File: src/rtl/card_pkg.sv
// Shared types and constants for the card requester and the dealer score logic.
package card_pkg;

   typedef enum logic [2:0] {
      ST_IDLE,
      ST_REQ,
      ST_GAP,
      ST_DONE,
      ST_ERR
   } state_t;

   localparam logic [3:0] ACE         = 4'd1;
   localparam logic [3:0] TEN         = 4'd10;
   localparam logic [3:0] KING        = 4'd13;
   localparam logic [3:0] ACE_POINTS  = 4'd11;
   localparam logic [3:0] FACE_POINTS = 4'd10;

   // Only ranks ACE..KING are real cards; 0 and 14..15 are source glitches.
   function automatic logic isLegalRank(input logic [3:0] rank);
      return (rank >= ACE) && (rank <= KING);
   endfunction

endpackage

File: src/rtl/card_requester_if.sv
// Handshake bundle between the game FSM, the random card source and the requester.
interface card_requester_if;

   logic       deal_start_i;
   logic       dest_i;
   logic       clear_err_i;
   logic       card_valid_i;
   logic [3:0] card_value_i;
   logic       req_card_o;
   logic [3:0] card_o;
   logic [3:0] points_o;
   logic       dest_o;
   logic       card_ready_o;
   logic       busy_o;
   logic       timeout_err_o;

   modport slave (
      input  deal_start_i, dest_i, clear_err_i, card_valid_i, card_value_i,
      output req_card_o, card_o, points_o, dest_o, card_ready_o, busy_o, timeout_err_o
   );

   modport master (
      output deal_start_i, dest_i, clear_err_i, card_valid_i, card_value_i,
      input  req_card_o, card_o, points_o, dest_o, card_ready_o, busy_o, timeout_err_o
   );

endinterface

File: src/rtl/card_points_decoder.sv
// Blackjack rank-to-points conversion; illegal ranks decode to 0 points.
module card_points_decoder
   import card_pkg::*;
(
   input  logic [3:0] i_rank,
   output logic [3:0] o_points
);

   always_comb begin
      o_points = 4'd0;
      if (i_rank == ACE) begin
         o_points = ACE_POINTS;
      end else if ((i_rank > ACE) && (i_rank <= TEN)) begin
         o_points = i_rank;
      end else if ((i_rank > TEN) && (i_rank <= KING)) begin
         o_points = FACE_POINTS;
      end
   end

endmodule

File: src/rtl/card_requester.sv
// Fetches one card from the random source per deal request, filtering
// illegal ranks and flagging a sticky error if the source stays silent.
module card_requester
   import card_pkg::*;
#(
   parameter int TIMEOUT_CYCLES = 16
)(
   input  logic             clk_cr_i,
   input  logic             rst_cr_i,
   card_requester_if.slave  bus
);

   localparam int CW = $clog2(TIMEOUT_CYCLES) + 1;
   localparam logic [CW-1:0] LAST_WAIT = CW'(TIMEOUT_CYCLES - 1);
   localparam logic [CW-1:0] MAX_WAIT  = {CW{1'b1}};

   state_t          r_state;
   state_t          w_nextState;
   logic [CW-1:0]   r_count;
   logic [CW-1:0]   w_nextCount;
   logic            r_destPending;
   logic [3:0]      r_card;
   logic [3:0]      r_points;
   logic            r_dest;
   logic [3:0]      w_points;
   logic            w_legal;
   logic            w_latch;

   card_points_decoder u_decoder (
      .i_rank   (bus.card_value_i),
      .o_points (w_points)
   );

   assign w_legal = isLegalRank(bus.card_value_i);
   assign w_latch = (r_state == ST_REQ) && bus.card_valid_i && w_legal;

   always_ff @(posedge clk_cr_i or posedge rst_cr_i) begin
      if (rst_cr_i) begin
         r_state <= ST_IDLE;
         r_count <= '0;
      end else begin
         r_state <= w_nextState;
         r_count <= w_nextCount;
      end
   end

   // A valid card is checked before the timeout so a last-cycle card still wins.
   always_comb begin
      w_nextState = r_state;
      w_nextCount = r_count;
      case (r_state)
         ST_IDLE: begin
            if (bus.deal_start_i) begin
               w_nextState = ST_REQ;
               w_nextCount = '0;
            end
         end
         ST_REQ: begin
            if (bus.card_valid_i) begin
               if (w_legal) begin
                  w_nextState = ST_DONE;
               end else begin
                  w_nextState = ST_GAP;
                  w_nextCount = '0;
               end
            end else if (r_count == LAST_WAIT) begin
               w_nextState = ST_ERR;
            end else if (r_count != MAX_WAIT) begin
               w_nextCount = r_count + CW'(1);
            end
         end
         ST_GAP: begin
            w_nextState = ST_REQ;
         end
         ST_DONE: begin
            w_nextState = ST_IDLE;
         end
         ST_ERR: begin
            if (bus.clear_err_i) begin
               w_nextState = ST_IDLE;
            end
         end
         default: begin
            w_nextState = ST_IDLE;
         end
      endcase
   end

   always_ff @(posedge clk_cr_i or posedge rst_cr_i) begin
      if (rst_cr_i) begin
         r_destPending <= 1'b0;
         r_card        <= 4'd0;
         r_points      <= 4'd0;
         r_dest        <= 1'b0;
      end else begin
         if ((r_state == ST_IDLE) && bus.deal_start_i) begin
            r_destPending <= bus.dest_i;
         end
         if (w_latch) begin
            r_card   <= bus.card_value_i;
            r_points <= w_points;
            r_dest   <= r_destPending;
         end
      end
   end

   // Status outputs decode straight from the state so reset clears them at once.
   assign bus.req_card_o    = (r_state == ST_REQ);
   assign bus.card_ready_o  = (r_state == ST_DONE);
   assign bus.busy_o        = (r_state != ST_IDLE);
   assign bus.timeout_err_o = (r_state == ST_ERR);
   assign bus.card_o        = r_card;
   assign bus.points_o      = r_points;
   assign bus.dest_o        = r_dest;

endmodule
File: src/flat_wrapper.sv
// flat-port wrapper written by rule: the top's interface ports become plain ports
module card_requester_flat import card_pkg::*;
#(
   parameter int TIMEOUT_CYCLES = 16
)
  (clk_cr_i, rst_cr_i, bus_deal_start_i, bus_dest_i, bus_clear_err_i, bus_card_valid_i, bus_card_value_i, bus_req_card_o, bus_card_o, bus_points_o, bus_dest_o, bus_card_ready_o, bus_busy_o, bus_timeout_err_o);
  card_requester_if bus_i ();
  input  logic clk_cr_i;
  input  logic rst_cr_i;
  input wire logic [$bits(bus_i.deal_start_i)-1:0] bus_deal_start_i;
  input wire logic [$bits(bus_i.dest_i)-1:0] bus_dest_i;
  input wire logic [$bits(bus_i.clear_err_i)-1:0] bus_clear_err_i;
  input wire logic [$bits(bus_i.card_valid_i)-1:0] bus_card_valid_i;
  input wire logic [$bits(bus_i.card_value_i)-1:0] bus_card_value_i;
  output wire logic [$bits(bus_i.req_card_o)-1:0] bus_req_card_o;
  output wire logic [$bits(bus_i.card_o)-1:0] bus_card_o;
  output wire logic [$bits(bus_i.points_o)-1:0] bus_points_o;
  output wire logic [$bits(bus_i.dest_o)-1:0] bus_dest_o;
  output wire logic [$bits(bus_i.card_ready_o)-1:0] bus_card_ready_o;
  output wire logic [$bits(bus_i.busy_o)-1:0] bus_busy_o;
  output wire logic [$bits(bus_i.timeout_err_o)-1:0] bus_timeout_err_o;
  assign bus_i.deal_start_i = bus_deal_start_i;
  assign bus_i.dest_i = bus_dest_i;
  assign bus_i.clear_err_i = bus_clear_err_i;
  assign bus_i.card_valid_i = bus_card_valid_i;
  assign bus_i.card_value_i = bus_card_value_i;
  assign bus_req_card_o = bus_i.req_card_o;
  assign bus_card_o = bus_i.card_o;
  assign bus_points_o = bus_i.points_o;
  assign bus_dest_o = bus_i.dest_o;
  assign bus_card_ready_o = bus_i.card_ready_o;
  assign bus_busy_o = bus_i.busy_o;
  assign bus_timeout_err_o = bus_i.timeout_err_o;
  card_requester #(.TIMEOUT_CYCLES(TIMEOUT_CYCLES)) u_core (.clk_cr_i(clk_cr_i), .rst_cr_i(rst_cr_i), .bus(bus_i));
endmodule
File: config.mk
export PLATFORM = ihp-sg13g2
export DESIGN_NAME = card_requester_flat
export DESIGN_NICKNAME = d
export VERILOG_FILES = /design/src/rtl/card_pkg.sv /design/src/rtl/card_requester_if.sv /design/src/rtl/card_points_decoder.sv /design/src/rtl/card_requester.sv /design/src/flat_wrapper.sv
export SDC_FILE = /design/constraint.sdc
export NUM_CORES = 1
export LEC_CHECK = 0
export BUFFER_PORTS_ARGS = -buffer_cell sg13g2_buf_2
export CAP_MARGIN = 30
export CORE_AREA = 22 22 85 88
export CTS_CLUSTER_SIZE = 7
export DETAILED_ROUTE_END_ITERATION = 8
export DIE_AREA = 0 0 107 110
export GPL_ROUTABILITY_DRIVEN = 0
export GPL_TIMING_DRIVEN = 0
export PLACE_DENSITY = 0.67
export SETUP_SLACK_MARGIN = 0.05
export SLEW_MARGIN = 0
export SYNTH_ARGS = -nofsm -noshare
export SYNTH_HDL_FRONTEND = slang
export SYNTH_HIERARCHICAL = 1
export SYNTH_SLANG_ARGS = --single-unit
File: constraint.sdc
create_clock -name clk_cr_i -period 1.6 [get_ports clk_cr_i]
set_clock_uncertainty 0.05 [all_clocks]
set_input_delay 0.24 -clock clk_cr_i [delete_from_list [all_inputs] [get_ports clk_cr_i]]
set_output_delay 0.24 -clock clk_cr_i [all_outputs]
set_load 0.005 [all_outputs]
# Yosys cells after proc, flatten, opt, wreduce, memory -nomap -nowiden
# Cells that the tools add are included.
dict set report totals {
  latch_bits 0
  regBits 18
  rom_bits 0
  mem_bits_rw 0
  elab_cells 51
  inputBits 10
  memories 0
  output_inout_bits 13
}
dict set report op_classes {
  n_reduce_logical 11
  mul 0
  mux 15
  n_div 0
  n_lt_le_gt_ge 5
  addsub 1
  n_bitwise 0
  eq_ne 13
  shift 0
}
# cell n
set ops {}
lappend ops {{$mux W5} 5}
lappend ops {{$mux W3} 4}
lappend ops {{$mux W4} 3}
lappend ops {{$pmux W3 S4} 1}
lappend ops {{$pmux W5 S2} 1}
lappend ops {{$le A4 B4 Y1 const B} 2}
lappend ops {{$eq A3 B2 Y1 const B} 2}
lappend ops {{$logic_and A1 B1 Y1} 6}
lappend ops {{$ne A3 B2 Y1 const B} 2}
lappend ops {{$ne A3 B3 Y1 const B} 2}
lappend ops {{$add A5 B1 Y5 const B} 1}
lappend ops {{$eq A5 B4 Y1 const B} 1}
lappend ops {{$ne A5 B5 Y1 const B} 1}
lappend ops {{$reduce_and A5 Y1} 1}
lappend ops {{$eq A4 B1 Y1 const B} 1}
lappend ops {{$ge A4 B1 Y1 const B} 1}
lappend ops {{$gt A4 B1 Y1 const B} 1}
lappend ops {{$gt A4 B4 Y1 const B} 1}
lappend ops {{$ne A2 B2 Y1 const B} 2}
lappend ops {{$eq A3 B1 Y1 const B} 1}
lappend ops {{$eq A3 B3 Y1 const B} 1}
lappend ops {{$logic_not A3 Y1} 1}
lappend ops {{$reduce_and A3 Y1} 1}
lappend ops {{$reduce_bool A3 Y1} 1}
lappend ops {{2 further kinds} 2}

# Logic depth before layout (Yosys ltp)
# Gate-level depths: netlist of run 1.
dict set report logic_depth {
  depth_word 5
  ltp_mapped 6
  depth_no_buf 4
}

# By module
# Netlist of run 1, hierarchy kept.
# mod area_each_um2 instances cells_each seq_area_each_um2
set modules_own_cells {}
lappend modules_own_cells {card_requester 1594.7 1 84 881.8}
lappend modules_own_cells {card_points_decoder 108.9 1 12 0.0}

# Worst setup path after synthesis of run 1
# Ideal clock, no wire load.
dict set report synth_timing {
  kind {register to register}
  from {register u_core.r_state[2]}
  to {register u_core.r_points[1], in the netlist u_core/bus.points_o[1]}
  setup_ns 0.122
  setup_slack_ns 0.614
  required_ns 1.428
  stages_incl_launch_ff 7
  path_buffers 2
  arrival_time_ns 0.814
  period_less_slack_ns 0.986
  path_cell_list {dfrbpq_1 > or2_1 > buf_4 > nor3_2 > and2_1 > buf_8 > mux2_1}
}
dict set report synth_between {
  elab_chain_len 3
}
# element line_no
set synth_lines {}
lappend synth_lines {{start: declaration} card_requester.sv:17} ;# state_t r_state;
lappend synth_lines {{start signal: assignment} card_requester.sv:42} ;# r_state <= w_nextState;
lappend synth_lines {{$eq A3 B1 Y1} card_requester.sv:35} ;# assign w_latch = (r_state == ST_REQ) && bus.card_valid_i && w_legal;
lappend synth_lines {{$logic_and A1 B1 Y1 (2 in series)} card_requester.sv:35}
lappend synth_lines {{end signal: assignment} card_requester.sv:101} ;# r_points <= w_points;
lappend synth_lines {{end: declaration} card_requester.sv:23} ;# logic [3:0] r_points;
# No other way between the ends.
# A chain may end at the register's enable or synchronous reset.

# Final worst setup path of run 1
dict set report layout_timing {
  from {register u_core.r_state[2]}
  to {register u_core.r_card[0], in the netlist u_core/bus.card_o[0]}
}
dict set report layout_between {
  elab_chain_len 3
}
# element line_no
set layout_lines {}
lappend layout_lines {{$eq A3 B1 Y1} card_requester.sv:35}
lappend layout_lines {{$logic_and A1 B1 Y1 (2 in series)} card_requester.sv:35}
lappend layout_lines {{end signal: assignment} card_requester.sv:100} ;# r_card <= bus.card_value_i;
lappend layout_lines {{end: declaration} card_requester.sv:22} ;# logic [3:0] r_card;
# No other way between the ends.

==> results.py, run 1 <==
metrics = {
    "outcome": {
        "status": "finished clean",
    },
    "clock_network": {
        "cts-htree-levels": 2,
        "clock-sinks": 18,
        "post_cts_resized": 0,
        "hold_buffers": 0,
        "clk_latency_ns": 0.19,
        "clockBufferDepth": 2,
        "cts-buffers-inserted": 5,
        "cts-root-buf": "buf_2",
        "post-cts-setup-buffer-count": 0,
        "cts_tree": "built",
        "clk_pin_slew_ns": 0.06,
    },
    "synthesis": {
        "synth_top_area_share_pct": 51.8,
        "synth_area_leaders": "dfrbpq_1 (52%), mux2_1 (11%), a21oi_1 (3.2%)",
        "synth_cell_types": 25,
        "synth_area_um2": 1700,
        "netlist_instances": 96,
        "seq_area_frac_synth_pct": 51.8,
        "synth_warnings": 5,
        "synth_top_area_cell": "dfrbpq_1",
        "yosysMostFrequentCell": "dfrbpq_1",
        "synth_area_per_cell_um2": 17.7,
        "synthesis.nets": 106,
        "ys_top_cells_by_count": "dfrbpq_1 (18), mux2_1 (10), inv_1 (7), a21oi_1 (6), nor2_1 (6)",
        "ys.flop_type": "dfrbpq_1",
        "ys_ff_latch": 18,
    },
    "sta": {
        "period_minus_slack_ns": 1.30,
        "setup_tns_ns": 0,
        "slew_headroom_pct": 88.8,
        "report.final.slew_viol_count": 0,
        "hold_viol": 0,
        "rsz0062_at_grt": "no",
        "layout_worst_path_cycle_share_pct": 81.4,
        "drv_fanout": 0,
        "setup_viol": 0,
        "fmax_ghz": 0.768,
        "worst_pin_slew_ns": 0.281,
    },
    "routing": {
        "antenna_left": 0,
        "wl_per_cell_um": 24.2,
        "drt_iter0_drc": 43,
        "first_pass_iters": 4,
        "drc_errors": 0,
        "wl_mm": 3.10,
        "routed-via-count": 769,
        "post_drt_via_cell_ratio": 6.01,
    },
    "pwr": {
        "ir_worst_vdd_mv": 3.89,
        "p_leak_nw": 137,
        "power.total_mw": 1.52,
        "power.density_nw_per_um2": 767,
    },
    "global_routing": {
        "gr-total-overflow": 0,
        "grt_pass1_wl_mm": 5.02,
        "grt_antenna_before_repair": 0,
        "track_usage_pct": 4.07,
        "grt_pass1_vias": 837,
        "grt_max_degree": 9,
    },
    "layout": {
        "drive_above_1_share_pct": 25.0,
        "diodes": 0,
        "fin_nets": 138,
        "fill_cells": 246,
        "syn2layout_area_growth_pct": 16.3,
    },
    "worst_setup_path": {
        "worst_ep_arrival_time_ns": 1.33,
        "worstPathRequired_ns": 1.62,
        "worstRegToRegCells": 7,
        "crit_path_max_fanout": 8,
        "worstSetupStartpointType": "register",
        "critPathKind": "reg -> reg",
        "end_kind": "register",
    },
    "placement": {
        "dp_hpwl_mm": 2.39,
        "port_buffers": 22,
    },
    "run": {
        "drv_cap": 0,
    },
    "die": {
        "core.rowCount": 17,
        "die_w_um": 107,
        "pin_count": 23,
        "tap_cells": 0,
        "initial_core_util_pct": 42.2,
        "die_y_um": 110,
        "die_area_um2": 11800,
        "core_um2": 4040,
    },
    "worst_hold_path": {
        "worst_hold_path.num_cells": 2,
        "hold_class": "in -> reg",
    },
}
-- power by group --
| group | switching, mW | internal (mW) |
|---|---|---|
| registers | 0.0694 | 0.840 |
| clock network | 0.102 | 0.0659 |
| logic | 0.193 | 0.250 |
| total | 0.364 | 1.16 |
-- cell usage in the layout, fill, tap and decap left out, drive strengths merged --
cell and count:
a22oi 3, nor4 2, nand2 5, or2 2
nand3 5, nor2 6, o21ai 2, inv 10
nand4 3, and2 5, a21oi 6, nor2b 6
nand2b 3, buf 32, mux2 10, and3 2
or4 1, and4 1, a21o 2, nor3 4
dfrbpq 18
-- kinds of logic (layout without fill, tap and decap cells) --
| logic type | after synthesis | count (layout) | synth area share, % |
|---|---|---|---|
| simple gates | 45 | 45 | 25.0 |
| buf+inv | 10 | 42 | 4.90 |
| flops | 18 | 18 | 51.8 |
| compound gates | 13 | 13 | 7.66 |
| mux | 10 | 10 | 10.7 |
-- final timing paths --
check	from	end	slack, ns
hold reg to reg	u_core/r_count[4]	u_core/r_count[4]	0.24
hold / removal	bus_dest_i	u_core/r_destPending	0.19
min in group asynchronous	rst_cr_i	u_core/r_destPending	0.28
max in group asynchronous	rst_cr_i	u_core/bus.card_o[1]	0.65
setup reg to reg	u_core/r_state[2]	u_core/bus.card_o[0]	0.30
setup / recovery	u_core/r_state[2]	u_core/bus.card_o[0]	0.30
-- layer usage --
metal / global-route usage (%) / up-vias / wire [um]
Metal1: - / 411 / -
Metal2: 11.1 / 338 / 1750
Metal3: 5.80 / 20 / 1270
Metal4: 0 / 0 / 79
Metal5: 0 / - / 0
-- registers in the layout, indices dropped and copies added, names as in the netlist --
signal / cells
u_core/bus.card_o: 4
u_core/bus.dest_o: 1
u_core/bus.points_o: 4
u_core/r_count: 5
u_core/r_destPending: 1
u_core/r_state: 3
-- through the flow --
stage                     util, %  hold WS, ns  worst slack (ns)  std cells  cell area (um2)
after floorplan                 -        0.206             0.614         96             1700
after global placement       47.1        0.224             0.469        118             1900
after detailed placement     47.6        0.222             0.271        121             1930
after CTS                    49.0        0.187             0.280        128             1980
after global routing         49.0        0.184             0.202        128             1980
final                        49.0        0.191             0.298        128             1980
-- worst max-delay path, stage by stage, from the launching register on --
cell and delay, ns:
dfrbpq_1 0.22, or2_1 0.12, buf_4 0.09, nor3_2 0.09, and2_1 0.13, buf_8 0.07, buf_1 0.20, mux2_1 0.21
-- final cells by class --
cell class	instances	area (um2)	share of cell area [%]
buffer	2	38.1	1.92
clock buffer	5	45.4	2.29
clock inverter	2	10.9	0.549
inverter	8	45.4	2.29
multi-input combinational	68	738	37.3
sequential	18	882	44.5
timing repair buffer	25	221	11.2
Note: power is estimated with default switching activity, not from simulation.
==> inputs of run 2 (changes only) <==
--- a/config.mk
+++ b/config.mk
@@ -5,6 +5,7 @@
 export SDC_FILE = /design/constraint.sdc
 export NUM_CORES = 1
 export LEC_CHECK = 0
+export ABC_AREA = 1
 export BUFFER_PORTS_ARGS = -buffer_cell sg13g2_buf_2
 export CAP_MARGIN = 30
 export CORE_AREA = 22 22 85 88
@@ -13,7 +14,7 @@
 export DIE_AREA = 0 0 107 110
 export GPL_ROUTABILITY_DRIVEN = 0
 export GPL_TIMING_DRIVEN = 0
-export PLACE_DENSITY = 0.67
+export PLACE_DENSITY = 0.72
 export SETUP_SLACK_MARGIN = 0.05
 export SLEW_MARGIN = 0
 export SYNTH_ARGS = -nofsm -noshare
==> constraint.sdc (replaced) <==
create_clock -name clk_cr_i -period 1.1 [get_ports clk_cr_i]
set_clock_uncertainty 0.05 [all_clocks]
set_input_delay 0.165 -clock clk_cr_i [delete_from_list [all_inputs] [get_ports clk_cr_i]]
set_output_delay 0.165 -clock clk_cr_i [all_outputs]
set_load 0.005 [all_outputs]
==> run 2 against run 1 <==
Worst hold slack got worse by 0.085 ns. Critical path depth up 1. First-iteration DRC count increased by 74%. Combinational power up 68%. Synthesized cell count grew 30%. Non-clock buffer count up 8. Core utilization grew 5.6 points. Die area unchanged. Maximum frequency up 27%. Critical path type unchanged.
==> results.py, run 2 <==
metrics = {
    "outcome": {
        "status": "finished clean",
    },
    "synthesis": {
        "synth_area_um2": 1790,
        "seq_area_frac_synth_pct": 49.2,
        "synth_area_per_cell_um2": 14.3,
        "synth_warnings": 5,
        "ys_ff_latch": 18,
        "ys_top_cells_by_count": "nand2_1 (29), inv_1 (20), dfrbpq_1 (18), nor2_1 (10), o21ai_1 (9)",
        "synth_cell_types": 20,
        "synth_area_leaders": "dfrbpq_1 (49%), nand2_1 (12%), inv_1 (6.1%)",
        "ys.flop_type": "dfrbpq_1",
        "yosysMostFrequentCell": "nand2_1",
        "netlist_instances": 125,
        "synth_top_area_cell": "dfrbpq_1",
        "synth_top_area_share_pct": 49.2,
        "synthesis.nets": 135,
    },
    "layout": {
        "diodes": 0,
        "layout_common_cells": "buf_2 (27), inv_1 (21), nand2_1 (19)",
        "drive_above_1_share_pct": 38.8,
        "regMostFlops": "u_core/r_count",
        "fin_nets": 175,
        "largest_reg_flops": 5,
        "design_area_um2": 2210,
        "utilization_pct": 54.6,
        "final_common_cell": "buf_2",
        "layout.cells.non_filler": 165,
        "syn2layout_area_growth_pct": 23.2,
    },
    "worst_hold_path": {
        "hold_class": "in -> reg",
        "hp-start": "bus_dest_i",
        "worst_hold_path.num_cells": 3,
        "hold_end": "u_core/r_destPending",
    },
    "sta": {
        "period_minus_slack_ns": 1.03,
        "drv_fanout": 0,
        "slew_headroom_pct": 90.4,
        "report.final.slew_viol_count": 0,
        "setup_viol": 0,
        "worst_pin_slew_ns": 0.241,
        "fmax_ghz": 0.972,
        "rsz0062_at_grt": "yes",
        "hold_viol": 0,
        "setup_slack_ns": 0.0708,
        "layout_worst_path_cycle_share_pct": 93.6,
    },
    "routing": {
        "routed-via-count": 879,
        "first_pass_iters": 4,
        "wl_metal2_mm": 2.18,
        "drc_errors": 0,
        "post_drt_via_cell_ratio": 5.33,
        "wl_mm": 3.57,
        "wl_per_cell_um": 21.6,
        "drt_iter0_drc": 75,
        "wl_metal3_mm": 1.29,
        "antenna_left": 0,
        "wl_metal4_um": 102,
    },
    "clock_network": {
        "clk_pin_slew_ns": 0.05,
        "clk_latency_ns": 0.19,
        "clockBufferDepth": 2,
        "clock-sinks": 18,
        "hold_buffers": 0,
        "cts_tree": "built",
        "cts-buffers-inserted": 5,
        "cts-htree-levels": 2,
        "cts-root-buf": "buf_2",
    },
    "worst_setup_path": {
        "worst_path_largest_cell_delay_ns": 0.21,
        "r2r-start": "u_core/r_state[0]",
        "critPathKind": "reg -> reg",
        "critical_path.cell_chain": "inv_4, nor3_2, nand2_2, nor2_2, buf_8, buf_1, nor2_1, a21oi_2",
        "end_kind": "register",
        "r2r_slack_ns": 0.07,
        "timing.rr.end": "u_core/bus.dest_o",
        "worst_ep_arrival_time_ns": 1.05,
        "crit_path_max_fanout": 3,
        "worstSetupStartpointType": "register",
        "worstPathRequired_ns": 1.12,
        "cp_slowest_cell": "dfrbpq_2",
        "worstRegToRegCells": 8,
    },
    "global_routing": {
        "grt_pass1_vias": 886,
        "gr-total-overflow": 0,
        "grt_pass1_wl_mm": 5.66,
        "grt_max_degree": 9,
        "grt_antenna_before_repair": 0,
        "track_usage_pct": 4.59,
    },
    "die": {
        "pin_count": 23,
        "initial_core_util_pct": 44.4,
        "core_um2": 4040,
        "die_y_um": 110,
        "core.rowCount": 17,
        "die_area_um2": 11800,
        "tap_cells": 0,
        "die_w_um": 107,
    },
    "placement": {
        "dp_hpwl_mm": 2.77,
        "placed_cells": 152,
        "dp_slack_ns": -0.107,
        "port_buffers": 22,
        "placed_cell_area_um2": 2030,
    },
    "pwr": {
        "ir_worst_vdd_mv": 5.26,
        "p_leak_nw": 127,
        "power.total_mw": 2.29,
        "power.density_nw_per_um2": 1040,
    },
    "run": {
        "drv_cap": 0,
    },
}
## run 2: cell types whose count changed after synthesis, sizes merged, moves of 3 or more
cell / delta
nor2: +8
nand2: +30
inv: +16
nand4: -3
and2: -4
mux2: -10
nor2b: -5
a22oi: -3
o21ai: +7
## run 2: worst max-delay path by stage
stage	start	to	slack [ns]	cells after the start
after floorplan	u_core/r_state[0]	u_core/bus.dest_o	0.21	7
after global placement	u_core/r_state[0]	u_core/bus.points_o[1]	0.16	7
after detailed placement	u_core/r_state[0]	u_core/bus.points_o[3]	-0.11	8
after CTS	u_core/r_state[0]	u_core/bus.points_o[3]	0.04	8
after global routing	u_core/r_state[0]	u_core/bus.dest_o	0.02	8
final	u_core/r_state[0]	u_core/bus.dest_o	0.07	8
## run 2: routing by layer
metal   share of wire [%]  vias to the layer above  GRT usage [%]
Metal4                2.9                        0              0
Metal5                  0                        -              0
Metal2                 61                      387           13.6
Metal3                 36                       17           5.67
Metal1                  -                      475              -
## run 2: report_power, final
part	internal, mW	switching (mW)
clock network	0.0958	0.147
registers	1.21	0.0912
logic	0.361	0.381
total	1.67	0.619
## run 2: cell families (layout without fill, tap and decap cells)
family                 Yosys count  count (layout)  share of synthesized area (%)
flip-flops                      18              18                           49.2
AO/OA/AOI/OAI                   14              14                           7.69
buffers and inverters           26              66                           11.3
AND/OR/NAND/NOR                 67              67                           31.8
## run 2: worst max-delay path, delay by kind of cell, from the launching register on
| kind | cells | cell delay (ns) |
|---|---|---|
| simple gates | 4 | 0.38 |
| buf+inv | 3 | 0.23 |
| flops | 1 | 0.21 |
| compound gates | 1 | 0.05 |
## run 2: area by class of cell
cell class                 instances  area [um2]
buffer                             2        47.2
clock buffer                       5        45.4
clock inverter                     2        10.9
fill                             234        1830
inverter                          24         158
multi-input combinational         81         748
sequential                        18         887
timing repair buffer              33         312
## run 2: what timing repair did
action / CTS / global route
pin swaps: 1 / 3
endpoints found under the setup margin: 9 / 13
setup buffers: 2 / 5
gates resized for setup: 7 / 14
## run 2: through the flow
step / hold slack, ns / setup TNS (ns)
6_report: 0.105 / 0
3_3_place_gp: 0.234 / 0
5_1_grt: 0.0956 / 0
4_1_cts: 0.0885 / 0
2_1_floorplan: 0.204 / 0
3_5_place_dp: 0.241 / -0.650
==> inputs of run 3 (changes only) <==
--- a/config.mk
+++ b/config.mk
@@ -15,6 +15,7 @@
 export GPL_ROUTABILITY_DRIVEN = 0
 export GPL_TIMING_DRIVEN = 0
 export PLACE_DENSITY = 0.72
+export REMOVE_ABC_BUFFERS = 1
 export SETUP_SLACK_MARGIN = 0.05
 export SLEW_MARGIN = 0
 export SYNTH_ARGS = -nofsm -noshare
==> run 3 against run 2 <==
Final cell count unchanged. Global-route usage decreased by 0.34 points. First-iteration DRC count decreased by 32%. Worst setup slack got worse by 0.014 ns. Clock-buffer cell count unchanged. Die area unchanged. Flip-flop and latch count unchanged. Critical path depth unchanged. Wire length decreased by 3.1%. Critical path type unchanged.
==> results.py, run 3 (synthesis results as in run 2) <==
metrics = {
    "outcome": {
        "status": "finished clean",
    },
    "worst_setup_path": {
        "end_kind": "register",
        "worst_path_most_repeated_cell": "nand2_2",
        "worst_ep_arrival_time_ns": 1.05,
        "critPathKind": "reg -> reg",
        "worstSetupStartpointType": "register",
        "cp_top_family": "simple AND/OR/NAND/NOR gates",
        "crit_path_max_fanout": 4,
        "worst_path_largest_cell_delay_ns": 0.22,
        "path_buf_inv": 3,
        "worstPathRequired_ns": 1.11,
        "cp_slowest_cell": "dfrbpq_2",
        "critical_path.cell_chain": "inv_4, nor3_2, nand2_2, nor2_2, buf_8, buf_2, nand2_2, o21ai_1",
    },
    "layout": {
        "multi_input_area_um2": 744,
        "layout_common_cells": "buf_2 (29), inv_1 (21), nand2_1 (20)",
        "regMostFlops": "u_core/r_count",
        "fin_nets": 175,
        "utilization_pct": 54.7,
        "diodes": 0,
        "seq_area_um2": 887,
        "largest_reg_flops": 5,
        "syn2layout_area_growth_pct": 23.4,
        "fill_cells": 239,
        "drive_above_1_share_pct": 39.4,
        "final_common_cell": "buf_2",
    },
    "pwr": {
        "ir_worst_vdd_mv": 3.05,
        "p_leak_nw": 126,
        "power_frac_comb_pct": 32.7,
        "power.density_nw_per_um2": 1040,
        "p_sw_mw": 0.626,
        "cellInternalPower_mw": 1.68,
        "swShare_pct": 27.2,
        "clkPwrFrac_pct": 10.5,
        "p_seq_share_pct": 56.8,
    },
    "global_routing": {
        "grt_pass1_vias": 861,
        "grt_pass1_wl_mm": 5.29,
        "grt_max_degree": 9,
        "gr-total-overflow": 0,
        "track_usage_pct": 4.25,
        "grt_antenna_before_repair": 0,
    },
    "clock_network": {
        "cts-root-buf": "buf_2",
        "clock-sinks": 18,
        "cts_tree": "built",
        "clk_latency_ns": 0.19,
        "clk_pin_slew_ns": 0.06,
        "cts-buffers-inserted": 5,
        "clockBufferDepth": 2,
        "cts-htree-levels": 2,
    },
    "sta": {
        "drv_fanout": 0,
        "setup_tns_ns": 0,
        "setup_viol": 0,
        "period_minus_slack_ns": 1.04,
        "report.final.slew_viol_count": 0,
        "layout_worst_path_cycle_share_pct": 94.8,
        "hold_viol": 0,
        "rsz0062_at_grt": "yes",
        "fmax_ghz": 0.958,
        "slew_headroom_pct": 90.8,
        "worst_pin_slew_ns": 0.232,
    },
    "routing": {
        "routed-via-count": 864,
        "drc_errors": 0,
        "wl_mm": 3.45,
        "wl_per_cell_um": 20.9,
        "post_drt_via_cell_ratio": 5.24,
        "first_pass_iters": 4,
        "antenna_left": 0,
        "drt_iter0_drc": 51,
    },
    "die": {
        "die_w_um": 107,
        "pin_count": 23,
        "die_area_um2": 11800,
        "core_um2": 4040,
        "core.rowCount": 17,
        "initial_core_util_pct": 44.4,
        "die_y_um": 110,
        "tap_cells": 0,
    },
    "placement": {
        "port_buffers": 22,
        "dp_hpwl_mm": 2.67,
    },
    "worst_hold_path": {
        "hold_class": "in -> reg",
    },
    "run": {
        "drv_cap": 0,
    },
}
[run 3: changes by cell type in the layout (fill, tap and decap cells not counted)]
| cell | before | now |
|---|---|---|
| buf_1 | 9 | 7 |
| buf_2 | 27 | 29 |
| inv_2 | 2 | 1 |
| inv_4 | 2 | 3 |
| nand2_1 | 19 | 20 |
| nand2_2 | 16 | 15 |
| nor2_1 | 9 | 10 |
| nor2_2 | 5 | 4 |
| nor2b_1 | 1 | 0 |
| nor2b_2 | 0 | 1 |
[run 3: repair_timing]
action | in CTS | in global routing
resized for setup | 6 | 20
setup buffers | 0 | 8
pin swaps | 0 | 3
setup endpoints to repair | 10 | 8
hold buffers | 0 | 0
[run 3: worst paths after layout]
kind                                   startpoint                     end  slack (ns)  depth (start not counted)
hold reg to reg            u_core/bus.points_o[3]  u_core/bus.points_o[3]        0.25                          2
max in group asynchronous                rst_cr_i       u_core/r_count[3]        0.49                          3
setup reg to reg                u_core/r_state[0]    u_core/bus.card_o[1]        0.06                          8
hold / removal                         bus_dest_i    u_core/r_destPending        0.11                          3
setup / recovery                u_core/r_state[0]    u_core/bus.card_o[1]        0.06                          8
min in group asynchronous                rst_cr_i       u_core/r_state[2]        0.21                          2
[run 3: per-layer routing]
layer | part of all wire [%] | routed length, um | global-route usage (%)
Metal2 | 62 | 2120 | 11.4
Metal3 | 38 | 1310 | 6.15
Metal4 | 0.46 | 16 | 0
Metal5 | 0 | 0 | 0
[run 3: power groups by stage]
stage | Combinational, mW | Sequential (mW) | Clock [mW]
floorplan | 0.334 | 1.30 | 0
global placement | 0.567 | 1.31 | 0
finish | 0.752 | 1.31 | 0.243
CTS | 0.625 | 1.31 | 0.247
global route | 0.838 | 1.32 | 0.265
detailed placement | 0.608 | 1.32 | 0
[run 3: final cells by class]
class	instances	share of cell area [%]
timing repair buffer	35	16.4
sequential	18	40.1
multi-input combinational	81	33.6
clock buffer	5	2.05
inverter	24	7.30
clock inverter	2	0.492
[run 3: stage by stage]
step                instances  total power [mW]  instance area [um2]  hold slack [ns]  setup WS [ns]
floorplan                 123              1.64                 1750            0.204         0.0209
global placement          145              1.87                 1950            0.233         -0.100
detailed placement        150              1.93                 1980            0.240        -0.0768
CTS                       157              2.18                 2050           0.0790         0.0460
finish                    165              2.30                 2210            0.105         0.0567
global route              165              2.42                 2210           0.0940         0.0176
[run 3: tightest hold or removal path, stage by stage]
cell and delay, ns:
buf_2 0.06, nor2_1 0.06, a21oi_1 0.04
